**src/rtl/axis_fifo_pkg.sv**
```systemverilog
// Shared sizing helpers for the single-clock AXI-Stream FIFO.
// Pointers carry one extra wrap bit above the RAM address bits.
package axis_fifo_pkg;

  function automatic int ptr_w(input int depth);
    return $clog2(depth) + 1;
  endfunction

  // Stored word is {tlast, tdata}
  function automatic int word_w(input int data_w);
    return data_w + 1;
  endfunction

  function automatic bit is_pow2(input int n);
    return (n > 0) && ((n & (n - 1)) == 0);
  endfunction

endpackage

```
**src/rtl/fifo_ram.sv**
```systemverilog
// Simple dual-port storage: synchronous write, asynchronous read.
module fifo_ram #(
  parameter int WIDTH = 9,
  parameter int DEPTH = 64
) (
  input  logic                     clk,
  input  logic                     we,
  input  logic [$clog2(DEPTH)-1:0] waddr,
  input  logic [WIDTH-1:0]         wdata,
  input  logic [$clog2(DEPTH)-1:0] raddr,
  output logic [WIDTH-1:0]         rdata
);

  logic [WIDTH-1:0] mem_q [DEPTH];

  always_ff @(posedge clk) begin
    if (we) mem_q[waddr] <= wdata;
  end

  assign rdata = mem_q[raddr];

endmodule

```
**src/rtl/axis_sync_fifo.sv**
```systemverilog
// Single-clock AXI-Stream FIFO with fill level, almost flags and optional
// store-and-forward packet mode.
module axis_sync_fifo
  import axis_fifo_pkg::*;
#(
  parameter int DATA_W     = 8,
  parameter int DEPTH      = 64,
  parameter int AFULL_THR  = 60,
  parameter int AEMPTY_THR = 4,
  parameter int PKT_MODE   = 0
) (
  input  logic                     clk,
  input  logic                     rst,
  input  logic [DATA_W-1:0]        s_axis_tdata,
  input  logic                     s_axis_tlast,
  input  logic                     s_axis_tvalid,
  output logic                     s_axis_tready,
  output logic [DATA_W-1:0]        m_axis_tdata,
  output logic                     m_axis_tlast,
  output logic                     m_axis_tvalid,
  input  logic                     m_axis_tready,
  output logic [$clog2(DEPTH):0]   level,
  output logic                     almost_full,
  output logic                     almost_empty
);

  localparam int PTR_W  = ptr_w(DEPTH);
  localparam int ADDR_W = PTR_W - 1;
  localparam int WORD_W = word_w(DATA_W);

  localparam logic [PTR_W-1:0] AFULL_L  = PTR_W'(AFULL_THR);
  localparam logic [PTR_W-1:0] AEMPTY_L = PTR_W'(AEMPTY_THR);
  localparam logic [PTR_W-1:0] ONE      = PTR_W'(1);

  if (!is_pow2(DEPTH) || DEPTH < 4) begin : g_bad_depth
    $error("axis_sync_fifo: DEPTH must be a power of 2 and at least 4");
  end
  if (!(AEMPTY_THR < AFULL_THR) || AFULL_THR > DEPTH) begin : g_bad_thr
    $error("axis_sync_fifo: need AEMPTY_THR < AFULL_THR <= DEPTH");
  end

  logic [PTR_W-1:0]  wptr_q, wptr_d;
  logic [PTR_W-1:0]  rptr_q, rptr_d;
  logic [PTR_W-1:0]  level_q, level_d;
  logic [PTR_W-1:0]  pkt_cnt_q, pkt_cnt_d;
  logic [WORD_W-1:0] rd_word;
  logic              full, empty, push, pop;

  assign full  = (wptr_q[PTR_W-1] != rptr_q[PTR_W-1]) &&
                 (wptr_q[ADDR_W-1:0] == rptr_q[ADDR_W-1:0]);
  assign empty = (wptr_q == rptr_q);

  assign s_axis_tready = !full && !rst;

  // Full override lets a packet longer than DEPTH trickle out instead of deadlocking
  assign m_axis_tvalid = (PKT_MODE != 0) ? (!empty && ((pkt_cnt_q != '0) || full))
                                         : !empty;

  assign push = s_axis_tvalid && s_axis_tready;
  assign pop  = m_axis_tvalid && m_axis_tready;

  fifo_ram #(
    .WIDTH (WORD_W),
    .DEPTH (DEPTH)
  ) u_ram (
    .clk   (clk),
    .we    (push),
    .waddr (wptr_q[ADDR_W-1:0]),
    .wdata ({s_axis_tlast, s_axis_tdata}),
    .raddr (rptr_q[ADDR_W-1:0]),
    .rdata (rd_word)
  );

  assign m_axis_tlast = rd_word[WORD_W-1];
  assign m_axis_tdata = rd_word[DATA_W-1:0];

  always_comb begin
    wptr_d    = wptr_q;
    rptr_d    = rptr_q;
    level_d   = level_q;
    pkt_cnt_d = pkt_cnt_q;
    if (push) wptr_d = wptr_q + ONE;
    if (pop)  rptr_d = rptr_q + ONE;
    case ({push, pop})
      2'b10:   level_d = level_q + ONE;
      2'b01:   level_d = level_q - ONE;
      default: level_d = level_q;
    endcase
    case ({push && s_axis_tlast, pop && m_axis_tlast})
      2'b10:   pkt_cnt_d = pkt_cnt_q + ONE;
      2'b01:   pkt_cnt_d = pkt_cnt_q - ONE;
      default: pkt_cnt_d = pkt_cnt_q;
    endcase
  end

  always_ff @(posedge clk or posedge rst) begin
    if (rst) begin
      wptr_q    <= '0;
      rptr_q    <= '0;
      level_q   <= '0;
      pkt_cnt_q <= '0;
    end else begin
      wptr_q    <= wptr_d;
      rptr_q    <= rptr_d;
      level_q   <= level_d;
      pkt_cnt_q <= pkt_cnt_d;
    end
  end

  assign level        = level_q;
  assign almost_full  = (level_q >= AFULL_L);
  assign almost_empty = (level_q <= AEMPTY_L);

endmodule

```
**config.mk**
```make
export PLATFORM = ihp-sg13g2
export DESIGN_NAME = axis_sync_fifo
export DESIGN_NICKNAME = d
export VERILOG_FILES = /design/src/rtl/axis_fifo_pkg.sv /design/src/rtl/fifo_ram.sv /design/src/rtl/axis_sync_fifo.sv
export SDC_FILE = /design/constraint.sdc
export NUM_CORES = 1
export LEC_CHECK = 0
export BUFFER_PORTS_ARGS = -buffer_cell sg13g2_buf_2
export CORE_ASPECT_RATIO = 1.2
export CORE_MARGIN = 20
export CORE_UTILIZATION = 56
export DETAILED_ROUTE_END_ITERATION = 8
export PLACE_DENSITY = 0.78
export SLEW_MARGIN = 25
export SYNTH_ARGS = -nofsm -noshare
export SYNTH_HDL_FRONTEND = slang
export SYNTH_HIERARCHICAL = 1
export SYNTH_SLANG_ARGS = --single-unit
```
**constraint.sdc**
```tcl
create_clock -name clk -period 1.8 [get_ports clk]
set_input_delay 0.36 -clock clk [delete_from_list [all_inputs] [get_ports clk]]
set_output_delay 0.36 -clock clk [all_outputs]
set_load 0.01 [all_outputs]
```
==> run_results.csv, run 1 <==
group,metric,value,unit
critical_path,crit_start,"rptr_q[2]$_DFFE_PP0P_",
critical_path,regToRegEndpoint,"u_ram/mem_q[26][7]$_DFFE_PP_",
critical_path,ff2ff_setup_slack,-0.03,ns
critical_path,crit_path_start_kind,"flop",
floorplanning,num_tap_cells,0,
clock_network,ctsHoldBuffers,0,
route,detail_route.drc_violations,0,
yosys,netlist_top_cells_area,"dfrbpq_1, mux2_1, mux4_1, buf_4, buf_8",
floorplanning,num_io_pins,33,
pwr,irDropWorstVdd,0.00975,V
floorplanning,die_area,120000,µm²
sta,post-route-min-period,2.12,ns
clock_network,clk_latency,0.34,ns
yosys,netlist.top_cell.by_area,"dfrbpq_1",
sta,worst_hold_slack,0.255,ns
floorplanning,fp-row-count,88,
clock_network,cts.reportedPaths.clkPinSlew,0.02,ns
floorplanning,initial_utilization,56.6,%
route,drt_wl_cell,36.0,µm
sta,max_slew.worst_pin.slew,0.410,ns
cells_and_area,layout.nets,2864,
global_routing,grt_start_max_net_pins,17,
global_routing,grt-ovfl-total,0,
place,place_congestion,0.498,
yosys,syn_inst,1931,
route,drt-initial-drc-count,1026,
pwr,power_frac_seq,47.2,%
yosys,yosysSeqAreaShare,55.6,%
outcome,run_status,"finished with violations",
floorplanning,floorplan.die.width,320,µm
pwr,total_leakage_power,2340,nW
place,port_buffers,32,
global_routing,first_global_vias,19107,
sta,timing_hold_violations_final,0,
place,setup_slack_placement,-0.225,ns
sta,layout_worst_path_cycle_share,118,%
route,metal3WireLength,42400,µm
route,detail_route.vias_per_cell,6.29,
global_routing,grt.total_usage,11.0,%
critical_path,r2r_cells,13,
yosys,synth-seq-cells,597,
clock_network,clock_tree.root_cell,"buf_16",
pwr,power.clock.fraction,25.2,%
yosys,netlist-cell-type-count,39,
yosys,synth_ff_type,"dfrbpq_1",
pwr,power.share.combinational,27.7,%
global_routing,grt_first_pass_wirelength,152000,µm
sta,post-route-worst-setup-slack,-0.322,ns
clock_network,cts.sinks,597,
critical_path,cp.required,1.44,ns
sta,max-slew-margin-rel,83.7,%
global_routing,number_of_antenna_violations_at_the_first_check_in_global_routing,0,
outcome,violated_checks,"fanout limit, setup timing",
clock_network,clockBufferDepth,3,
sta,fanout_violations,1,
yosys,syn-mean-instance-area,27.2,µm²
sta,timing.final.setup_violations,35,
critical_path,crit-reg2reg-launch,"rptr_q[0]$_DFFE_PP0P_",
sta,rsz0062_at_grt,"yes",
yosys,mappedNetlistArea,52600,µm²
yosys,post_synth_most_frequent_cells,"mux2_1, dfrbpq_1, mux4_1, buf_4, buf_1",
floorplanning,die_h,376,µm
sta,fmax,471,MHz
critical_path,crit_path_max_fanout,6,
yosys,synth_warn,4,
critical_path,critical_path.endpoint,"m_axis_tdata[6]",
route,detail_route.first_pass.iterations,5,
route,final_antenna_net_count,0,
pwr,power_per_cell_area,731,nW/µm²
route,metal4_length,3950,µm
floorplanning,std_cell_core_area,92900,µm²
route,number_of_vias_in_the_routed_layout,17961,
clock_network,cts_tree,"built",
pwr,switching_share,21.5,%
critical_path,timing.critical_path.arrival,1.76,ns
pwr,p_int,36.9,mW
route,route.final.wire_length,103000,µm
cells_and_area,insertedDiodeCount,0,
sta,slew_viol_final,0,
route,routedLengthmetal2,56300,µm
hold_path,worstHoldPathType,"input pin to flop",
critical_path,critPathCaptureType,"output port",
cells_and_area,final_layout_size_suffix_gt1_share,15.5,%
critical_path,critical_path_class,"flop to output port",
place,dp_hpwl,75300,µm
sta,fin_skew,0.0119,ns
run,cap_violations,0,
pwr,switchingPower,10.1,mW
yosys,synthMostInstantiatedCell,"mux2_1",
yosys,netlist.area_leader.share,55.6,%
clock_network,htreeDepth,4,
cells_and_area,area.growth.synth_to_final,22.3,%
clock_network,cts-buffers-inserted,92,
-- per-layer routing --
| metal | GRT usage (%) | vias up | part of all wire (%) |
|---|---|---|---|
| Metal5 | 0 | - | 0.073 |
| Metal4 | 0.289 | 16 | 3.8 |
| Metal3 | 16.3 | 482 | 41 |
| Metal2 | 28.6 | 8536 | 55 |
| Metal1 | - | 8927 | - |
-- worst max-delay path: stages (launching register included) --
cell and delay (ns):
dfrbpq_2 0.21, buf_8 0.11, buf_16 0.08, buf_16 0.07, mux4_1 0.23, mux2_1 0.13
a221oi_1 0.17, buf_2 0.14, a22oi_1 0.09, buf_4 0.12, buf_8 0.08
-- through the flow --
stage / utilization, % / power [mW] / setup TNS (ns) / cell area [µm²] / std cells
floorplan: - / 31.1 / 0 / 56800 / 2506
global placement: 63.2 / 34.0 / -0.917 / 58800 / 2715
detailed placement: 63.2 / 34.3 / -11.48 / 58800 / 2715
CTS: 68.5 / 46.5 / -5.17 / 63700 / 2827
global route: 69.3 / 48.4 / -23.06 / 64400 / 2855
finish: 69.3 / 47.0 / -2.81 / 64400 / 2855
-- worst min path at each step --
stage	startpoint	endpoint	cells after the start	slack, ns
final	s_axis_tdata[7]	u_ram/mem_q[58][7]$_DFFE_PP_	2	0.25
after global routing	s_axis_tdata[3]	u_ram/mem_q[31][3]$_DFFE_PP_	2	0.17
after CTS	s_axis_tdata[7]	u_ram/mem_q[58][7]$_DFFE_PP_	2	0.15
after detailed placement	level[6]$_DFFE_PP0P_	level[6]$_DFFE_PP0P_	1	0.31
after global placement	level[6]$_DFFE_PP0P_	level[6]$_DFFE_PP0P_	1	0.29
after floorplan	rptr_q[6]$_DFFE_PP0P_	rptr_q[6]$_DFFE_PP0P_	1	0.29
-- cells in the final DEF (no fill, tap or decap), types with 20 or more instances in the layout --
master    count
mux4_1      146
tiehi       576
nand2_1      38
buf_2        81
buf_4        23
nand3_1      32
buf_16      111
xnor2_1      22
buf_8       121
o21ai_1      20
nor2_2       48
buf_1       224
dfrbpq_1    593
mux2_1      591
nor2_1       40
-- power groups by stage --
stage          sequential [mW]  combinational (mW)  clock [mW]
6_report                  22.2                13.0        11.8
5_1_grt                   22.4                13.7        12.3
4_1_cts                   22.2                12.5        11.9
3_5_place_dp              22.3                12.0           0
3_3_place_gp              22.2                11.8           0
2_1_floorplan             22.0                9.11           0
-- timing repair --
item	CTS	global route
resized for setup	56	75
pin swaps	20	29
hold endpoints to repair	0	0
setup buffers	14	29
setup endpoints to repair	475	384
-- sequential cells by signal, summed over array words and instances, names as in the netlist --
name and count:
wptr_q 7, u_ram/mem_q 576, rptr_q 7, level 7
-- logic make-up (layout without fill, tap and decap cells) --
group / count (synthesis) / after routing / share of synthesized area [%]
other: 1 / 576 / 0.0138
xor gates and xnor gates: 30 / 30 / 0.828
muxes: 747 / 747 / 31.3
buffers and inverters: 221 / 570 / 6.36
DFF: 597 / 597 / 55.6
and+or+nand+nor: 274 / 274 / 4.74
AOI/OAI and AO/OA: 61 / 61 / 1.16
-- final cells by class --
type / count / area, µm²
tie: 576 / 4180
timing repair buffer: 462 / 6160
sequential: 597 / 29300
multi-input combinational: 1112 / 20300
fill: 3678 / 28600
inverter: 10 / 65.3
clock buffer: 98 / 4420
Power figures use the tool's default switching activity.
==> inputs of run 2 (changes only) <==
GPL_TIMING_DRIVEN = 0   (was default)
==> run_results.csv, run 2 (synthesis results as in run 1) <==
group,metric,value,unit
critical_path,crit_path_start_kind,"flop",
cells_and_area,flip_flop_count_of_the_largest_register_after_layout,576,
sta,post-route-worst-setup-slack,-0.658,ns
global_routing,grt_start_max_net_pins,17,
place,place_congestion,0.535,
hold_path,hold_path_depth,1,
clock_network,cts.reportedPaths.clkPinSlew,0.03,ns
place,dp.cells,2711,
pwr,total_leakage_power,2240,nW
cells_and_area,insertedDiodeCount,0,
floorplanning,die_h,376,µm
critical_path,regToRegEndpoint,"u_ram/mem_q[55][2]$_DFFE_PP_",
floorplanning,num_tap_cells,0,
hold_path,worst_hold_startpoint,"rptr_q[6]$_DFFE_PP0P_",
critical_path,cp.required,1.44,ns
global_routing,grt_first_pass_wirelength,184000,µm
place,dp_hpwl,101000,µm
cells_and_area,area.growth.synth_to_final,30.3,%
clock_network,ctsHoldBuffers,0,
sta,slew_viol_final,0,
hold_path,whs_endpoint,"rptr_q[6]$_DFFE_PP0P_",
cells_and_area,registers.top_by_ff_count,"u_ram/mem_q",
clock_network,cts.sinks,597,
route,number_of_vias_in_the_routed_layout,20559,
floorplanning,fp-row-count,88,
place,port_buffers,23,
cells_and_area,n_fill_cell,3201,
critical_path,timing.critical_path.arrival,2.10,ns
sta,timing.final.setup_violations,479,
sta,timing_hold_violations_final,0,
sta,fmax,407,MHz
clock_network,cts_tree,"built",
clock_network,clockBufferDepth,3,
run,cap_violations,0,
sta,layout_worst_path_cycle_share,137,%
critical_path,critical_path_buf_inv_count,6,
outcome,run_status,"finished with violations",
pwr,power_per_cell_area,735,nW/µm²
critical_path,crit-reg2reg-launch,"rptr_q[2]$_DFFE_PP0P_",
route,drt_wl_cell,48.9,µm
critical_path,critPathCaptureType,"output port",
floorplanning,floorplan.die.width,320,µm
outcome,violated_checks,"fanout limit, setup timing",
sta,max_slew.worst_pin.slew,0.524,ns
critical_path,worst_path_dominant_cell_family,"compound AO/OA/AOI/OAI gates",
sta,post-route-min-period,2.46,ns
cells_and_area,multiInputGateArea,20300,µm²
sta,max-slew-margin-rel,79.1,%
clock_network,clock_tree.root_cell,"buf_16",
critical_path,critical_path_class,"flop to output port",
hold_path,worstHoldPathType,"flop to flop",
floorplanning,num_io_pins,33,
sta,fin_skew,0.00739,ns
floorplanning,initial_utilization,56.6,%
cells_and_area,final_layout_size_suffix_gt1_share,18.7,%
cells_and_area,layout.nets,2962,
route,detail_route.drc_violations,0,
critical_path,cp_max_delay_cell,"a221oi_1",
critical_path,timing.critical_path.cells,"buf_16, buf_16, buf_16, buf_16, buf_16, mux4_1, mux2_1, a221oi_1, a22oi_1, buf_2",
pwr,p_total,50.4,mW
cells_and_area,final-instance-count-excl-fill,2953,
cells_and_area,regArea,29300,µm²
cells_and_area,mostFrequentLayoutCells,"mux2_1, dfrbpq_1, tiehi, buf_1, buf_16",
cells_and_area,final_common_cell,"mux2_1",
global_routing,number_of_antenna_violations_at_the_first_check_in_global_routing,0,
critical_path,maximum_single_stage_delay_on_the_critical_path,0.33,ns
clock_network,htreeDepth,4,
pwr,irDropWorstVdd,0.0151,V
route,final_antenna_net_count,0,
route,drt-initial-drc-count,1999,
route,detail_route.first_pass.iterations,5,
clock_network,cts-buffers-inserted,92,
floorplanning,std_cell_core_area,92900,µm²
global_routing,first_global_vias,19639,
global_routing,grt-ovfl-total,0,
critical_path,r2r_cells,18,
sta,fanout_violations,1,
route,detail_route.vias_per_cell,6.96,
route,route.final.wire_length,145000,µm
critical_path,critical_path.most_common_cell,"buf_16",
cells_and_area,utilization,73.7,%
sta,rsz0062_at_grt,"yes",
global_routing,grt.total_usage,14.3,%
floorplanning,die_area,120000,µm²
critical_path,crit_path_max_fanout,5,
critical_path,ff2ff_setup_slack,-0.23,ns
clock_network,clk_latency,0.34,ns
==> run 2: changes by cell type in the layout (fill, tap and decap cells not counted), moves of 9 or more <==
cell,before,now
buf_16,111,188
buf_8,121,144
buf_2,81,72
buf_4,23,44
buf_1,224,210
==> run 2: through the flow <==
step	cell area (µm²)	setup WS, ns	hold WS (ns)	setup TNS (ns)
finish	68500	-0.658	0.310	-45.74
global route	68500	-0.775	0.319	-94.19
CTS	64800	-0.655	0.300	-109.33
detailed placement	58300	-1.94	0.303	-232.47
global placement	57000	-0.350	0.296	-65.83
floorplan	56800	0.0132	0.286	0
==> run 2: how the worst max path moves through the flow <==
stage	startpoint	endpoint	slack [ns]	cells after the start
after global placement	rptr_q[0]$_DFFE_PP0P_	m_axis_tdata[1]	-0.35	9
after CTS	rptr_q[0]$_DFFE_PP0P_	m_axis_tdata[6]	-0.65	10
after global routing	rptr_q[2]$_DFFE_PP0P_	m_axis_tdata[1]	-0.78	12
final	rptr_q[2]$_DFFE_PP0P_	m_axis_tdata[6]	-0.66	10
after detailed placement	rptr_q[2]$_DFFE_PP0P_	m_axis_tdata[5]	-1.94	12
after floorplan	rptr_q[2]$_DFFE_PP0P_	u_ram/mem_q[22][8]$_DFFE_PP_	0.01	13
==> run 2: what timing repair did <==
item | in CTS | in global routing
endpoints found under the setup margin | 570 | 564
setup buffers | 46 | 111
pin swaps | 31 | 48
gates resized for setup | 260 | 341
==> run 2: routing by layer <==
layer | up-vias | global-route usage (%) | wire (µm)
Metal2 | 10122 | 35.7 | 71600
Metal1 | 9146 | - | -
Metal3 | 1216 | 20.7 | 55800
Metal5 | - | 0.241 | 1240
Metal4 | 75 | 2.21 | 16000
==> run 2: layout make-up <==
type | count | share of cell area, %
Timing Repair Buffer | 358 | 9.74
Multi-Input combinational cell | 1112 | 29.6
Clock buffer | 98 | 6.46
Tie cell | 576 | 6.10
Inverter | 10 | 0.122
Buffer | 202 | 5.32
Sequential cell | 597 | 42.7
==> run 2: worst reg2reg max path, stage by stage, from the launching register on <==
cell	delay (ns)
dfrbpq_2	0.21
buf_2	0.09
buf_8	0.07
xor2_1	0.12
nor4_2	0.08
a21o_1	0.14
buf_8	0.09
inv_8	0.03
buf_16	0.07
nand4_1	0.16
buf_8	0.15
buf_2	0.09
buf_8	0.07
buf_8	0.07
buf_8	0.07
nor2_2	0.07
buf_8	0.09
buf_16	0.08
mux2_1	0.17
==> run 2: where the power goes <==
| part | switching (mW) | internal [mW] | total [mW] |
|---|---|---|---|
| Sequential | 1.05 | 21.3 | 22.3 |
| Clock | 4.12 | 7.86 | 12.0 |
| Combinational | 6.95 | 9.11 | 16.1 |
| Total | 12.1 | 38.3 | 50.4 |
==> inputs of run 3 (changes only) <==
BUFFER_PORTS_ARGS = -buffer_cell sg13g2_buf_4   (was -buffer_cell sg13g2_buf_2)
==> run_results.csv, run 3 (synthesis results as in run 1) <==
group,metric,value,unit
global_routing,grt.total_usage,14.3,%
sta,layout_worst_path_cycle_share,135,%
clock_network,cts.sinks,597,
cells_and_area,area.growth.synth_to_final,25.4,%
sta,max-slew-margin-rel,82.4,%
pwr,power_frac_seq,44.2,%
sta,timing_hold_violations_final,0,
global_routing,grt_start_max_net_pins,17,
cells_and_area,registers.top_by_ff_count,"u_ram/mem_q",
sta,fin_setup_tns,-82.66,ns
place,dp_hpwl,101000,µm
sta,worst_hold_slack,0.308,ns
cells_and_area,flip_flop_count_of_the_largest_register_after_layout,576,
critical_path,timing.critical_path.arrival,2.07,ns
floorplanning,fp-row-count,88,
sta,post-route-min-period,2.43,ns
clock_network,clk_latency,0.33,ns
run,cap_violations,0,
critical_path,critical_path_class,"flop to output port",
pwr,switchingPower,11.9,mW
cells_and_area,final_common_cell,"mux2_1",
pwr,p_total,50.4,mW
route,drt-initial-drc-count,1850,
sta,rsz0062_at_grt,"yes",
pwr,total_leakage_power,2290,nW
pwr,power.share.combinational,32.2,%
pwr,power_per_cell_area,764,nW/µm²
global_routing,first_global_vias,19542,
sta,fmax,412,MHz
place,port_buffers,23,
sta,timing.final.setup_violations,480,
hold_path,worstHoldPathType,"flop to flop",
sta,fanout_violations,1,
clock_network,clock_tree.root_cell,"buf_16",
pwr,p_int,38.5,mW
floorplanning,initial_utilization,56.6,%
route,number_of_vias_in_the_routed_layout,19562,
clock_network,cts.reportedPaths.clkPinSlew,0.02,ns
outcome,violated_checks,"fanout limit, setup timing",
cells_and_area,layout.cell_area.non_filler,66000,µm²
place,dp.cells,2711,
critical_path,critPathCaptureType,"output port",
route,detail_route.vias_per_cell,6.81,
cells_and_area,final-instance-count-excl-fill,2874,
global_routing,grt_first_pass_wirelength,184000,µm
outcome,run_status,"finished with violations",
clock_network,ctsHoldBuffers,0,
cells_and_area,layout.nets,2883,
place,dpl-instance-area,58400,µm²
floorplanning,num_tap_cells,0,
pwr,switching_share,23.5,%
floorplanning,floorplan.die.width,320,µm
pwr,irDropWorstVdd,0.0130,V
route,drt_wl_cell,46.9,µm
floorplanning,num_io_pins,33,
clock_network,clockBufferDepth,3,
sta,post-route-worst-setup-slack,-0.628,ns
route,detail_route.first_pass.iterations,5,
critical_path,cp.required,1.44,ns
floorplanning,die_area,120000,µm²
critical_path,crit_path_start_kind,"flop",
sta,slew_viol_final,0,
cells_and_area,final_layout_size_suffix_gt1_share,16.6,%
route,detail_route.drc_violations,0,
pwr,power.clock.fraction,23.6,%
clock_network,cts-buffers-inserted,92,
global_routing,grt-ovfl-total,0,
cells_and_area,insertedDiodeCount,0,
route,final_antenna_net_count,0,
global_routing,number_of_antenna_violations_at_the_first_check_in_global_routing,2,
cells_and_area,utilization,71.0,%
place,place_congestion,0.533,
place,setup_slack_placement,-2.01,ns
cells_and_area,mostFrequentLayoutCells,"mux2_1, dfrbpq_1, tiehi, buf_1, mux4_1",
floorplanning,die_h,376,µm
sta,max_slew.worst_pin.slew,0.442,ns
critical_path,crit_path_max_fanout,8,
sta,fin_skew,0.00535,ns
floorplanning,std_cell_core_area,92900,µm²
route,route.final.wire_length,135000,µm
clock_network,htreeDepth,4,
clock_network,cts_tree,"built",
[run 3: cell count changes in the layout (fill, tap and decap cells not counted), moves of 23 or more]
cell    change
buf_8      -47
buf_16     -44
nor2_2     -23
buf_1      -26
nor2_1     +23
buf_2      -46
buf_4      +84
[run 3: final timing paths]
check / cells after the start / slack [ns] / end / start
worst max-delay path: 12 / -0.63 / m_axis_tdata[4] / rptr_q[2]$_DFFE_PP0P_
worst min-delay path: 1 / 0.31 / level[6]$_DFFE_PP0P_ / level[6]$_DFFE_PP0P_
worst max register to register: 16 / -0.27 / u_ram/mem_q[46][5]$_DFFE_PP_ / rptr_q[1]$_DFFE_PP0P_
worst min register to register: 1 / 0.31 / level[6]$_DFFE_PP0P_ / level[6]$_DFFE_PP0P_
max in group asynchronous: 4 / 1.04 / wptr_q[5]$_DFFE_PP0P_ / rst
min in group asynchronous: 3 / 0.45 / rptr_q[1]$_DFFE_PP0P_ / rst
[run 3: timing repair]
item | 4_1_cts | 5_1_grt
setup endpoints to repair | 563 | 558
pin swaps | 29 | 33
setup buffers | 35 | 34
resized for setup | 233 | 148
[run 3: area by class of cell]
class	instances	area, µm²
buffer	209	3440
inverter	10	76.2
multi-input combinational	1112	20200
timing repair buffer	272	4380
tie	576	4180
clock buffer	98	4420
fill	3539	27000
sequential	597	29300
[run 3: layer usage]
metal	global-route usage [%]	share of wire (%)	routed length [µm]	vias up
Metal1	-	-	-	8989
Metal2	35.1	49	65400	9434
Metal3	21.1	41	55200	1060
Metal4	2.20	9.7	13000	79
Metal5	0.221	0.82	1110	-
[run 3: worst max-delay path, cell delays in order, from the launching register on]
cell and delay, ns:
dfrbpq_2 0.20, buf_16 0.09, buf_16 0.07, buf_16 0.08
buf_16 0.07, buf_16 0.09, buf_16 0.08, buf_16 0.08
nor2_1 0.12, a22oi_1 0.28, a221oi_1 0.28, nand3b_1 0.16
buf_4 0.12
[run 3: power by group through the flow]
stage          clock (mW)  combinational [mW]  sequential, mW
2_1_floorplan           0                9.11            22.0
3_3_place_gp            0                12.4            22.3
3_5_place_dp            0                13.5            22.4
4_1_cts              11.8                15.0            22.2
5_1_grt              12.3                16.7            22.4
6_report             11.9                16.2            22.3
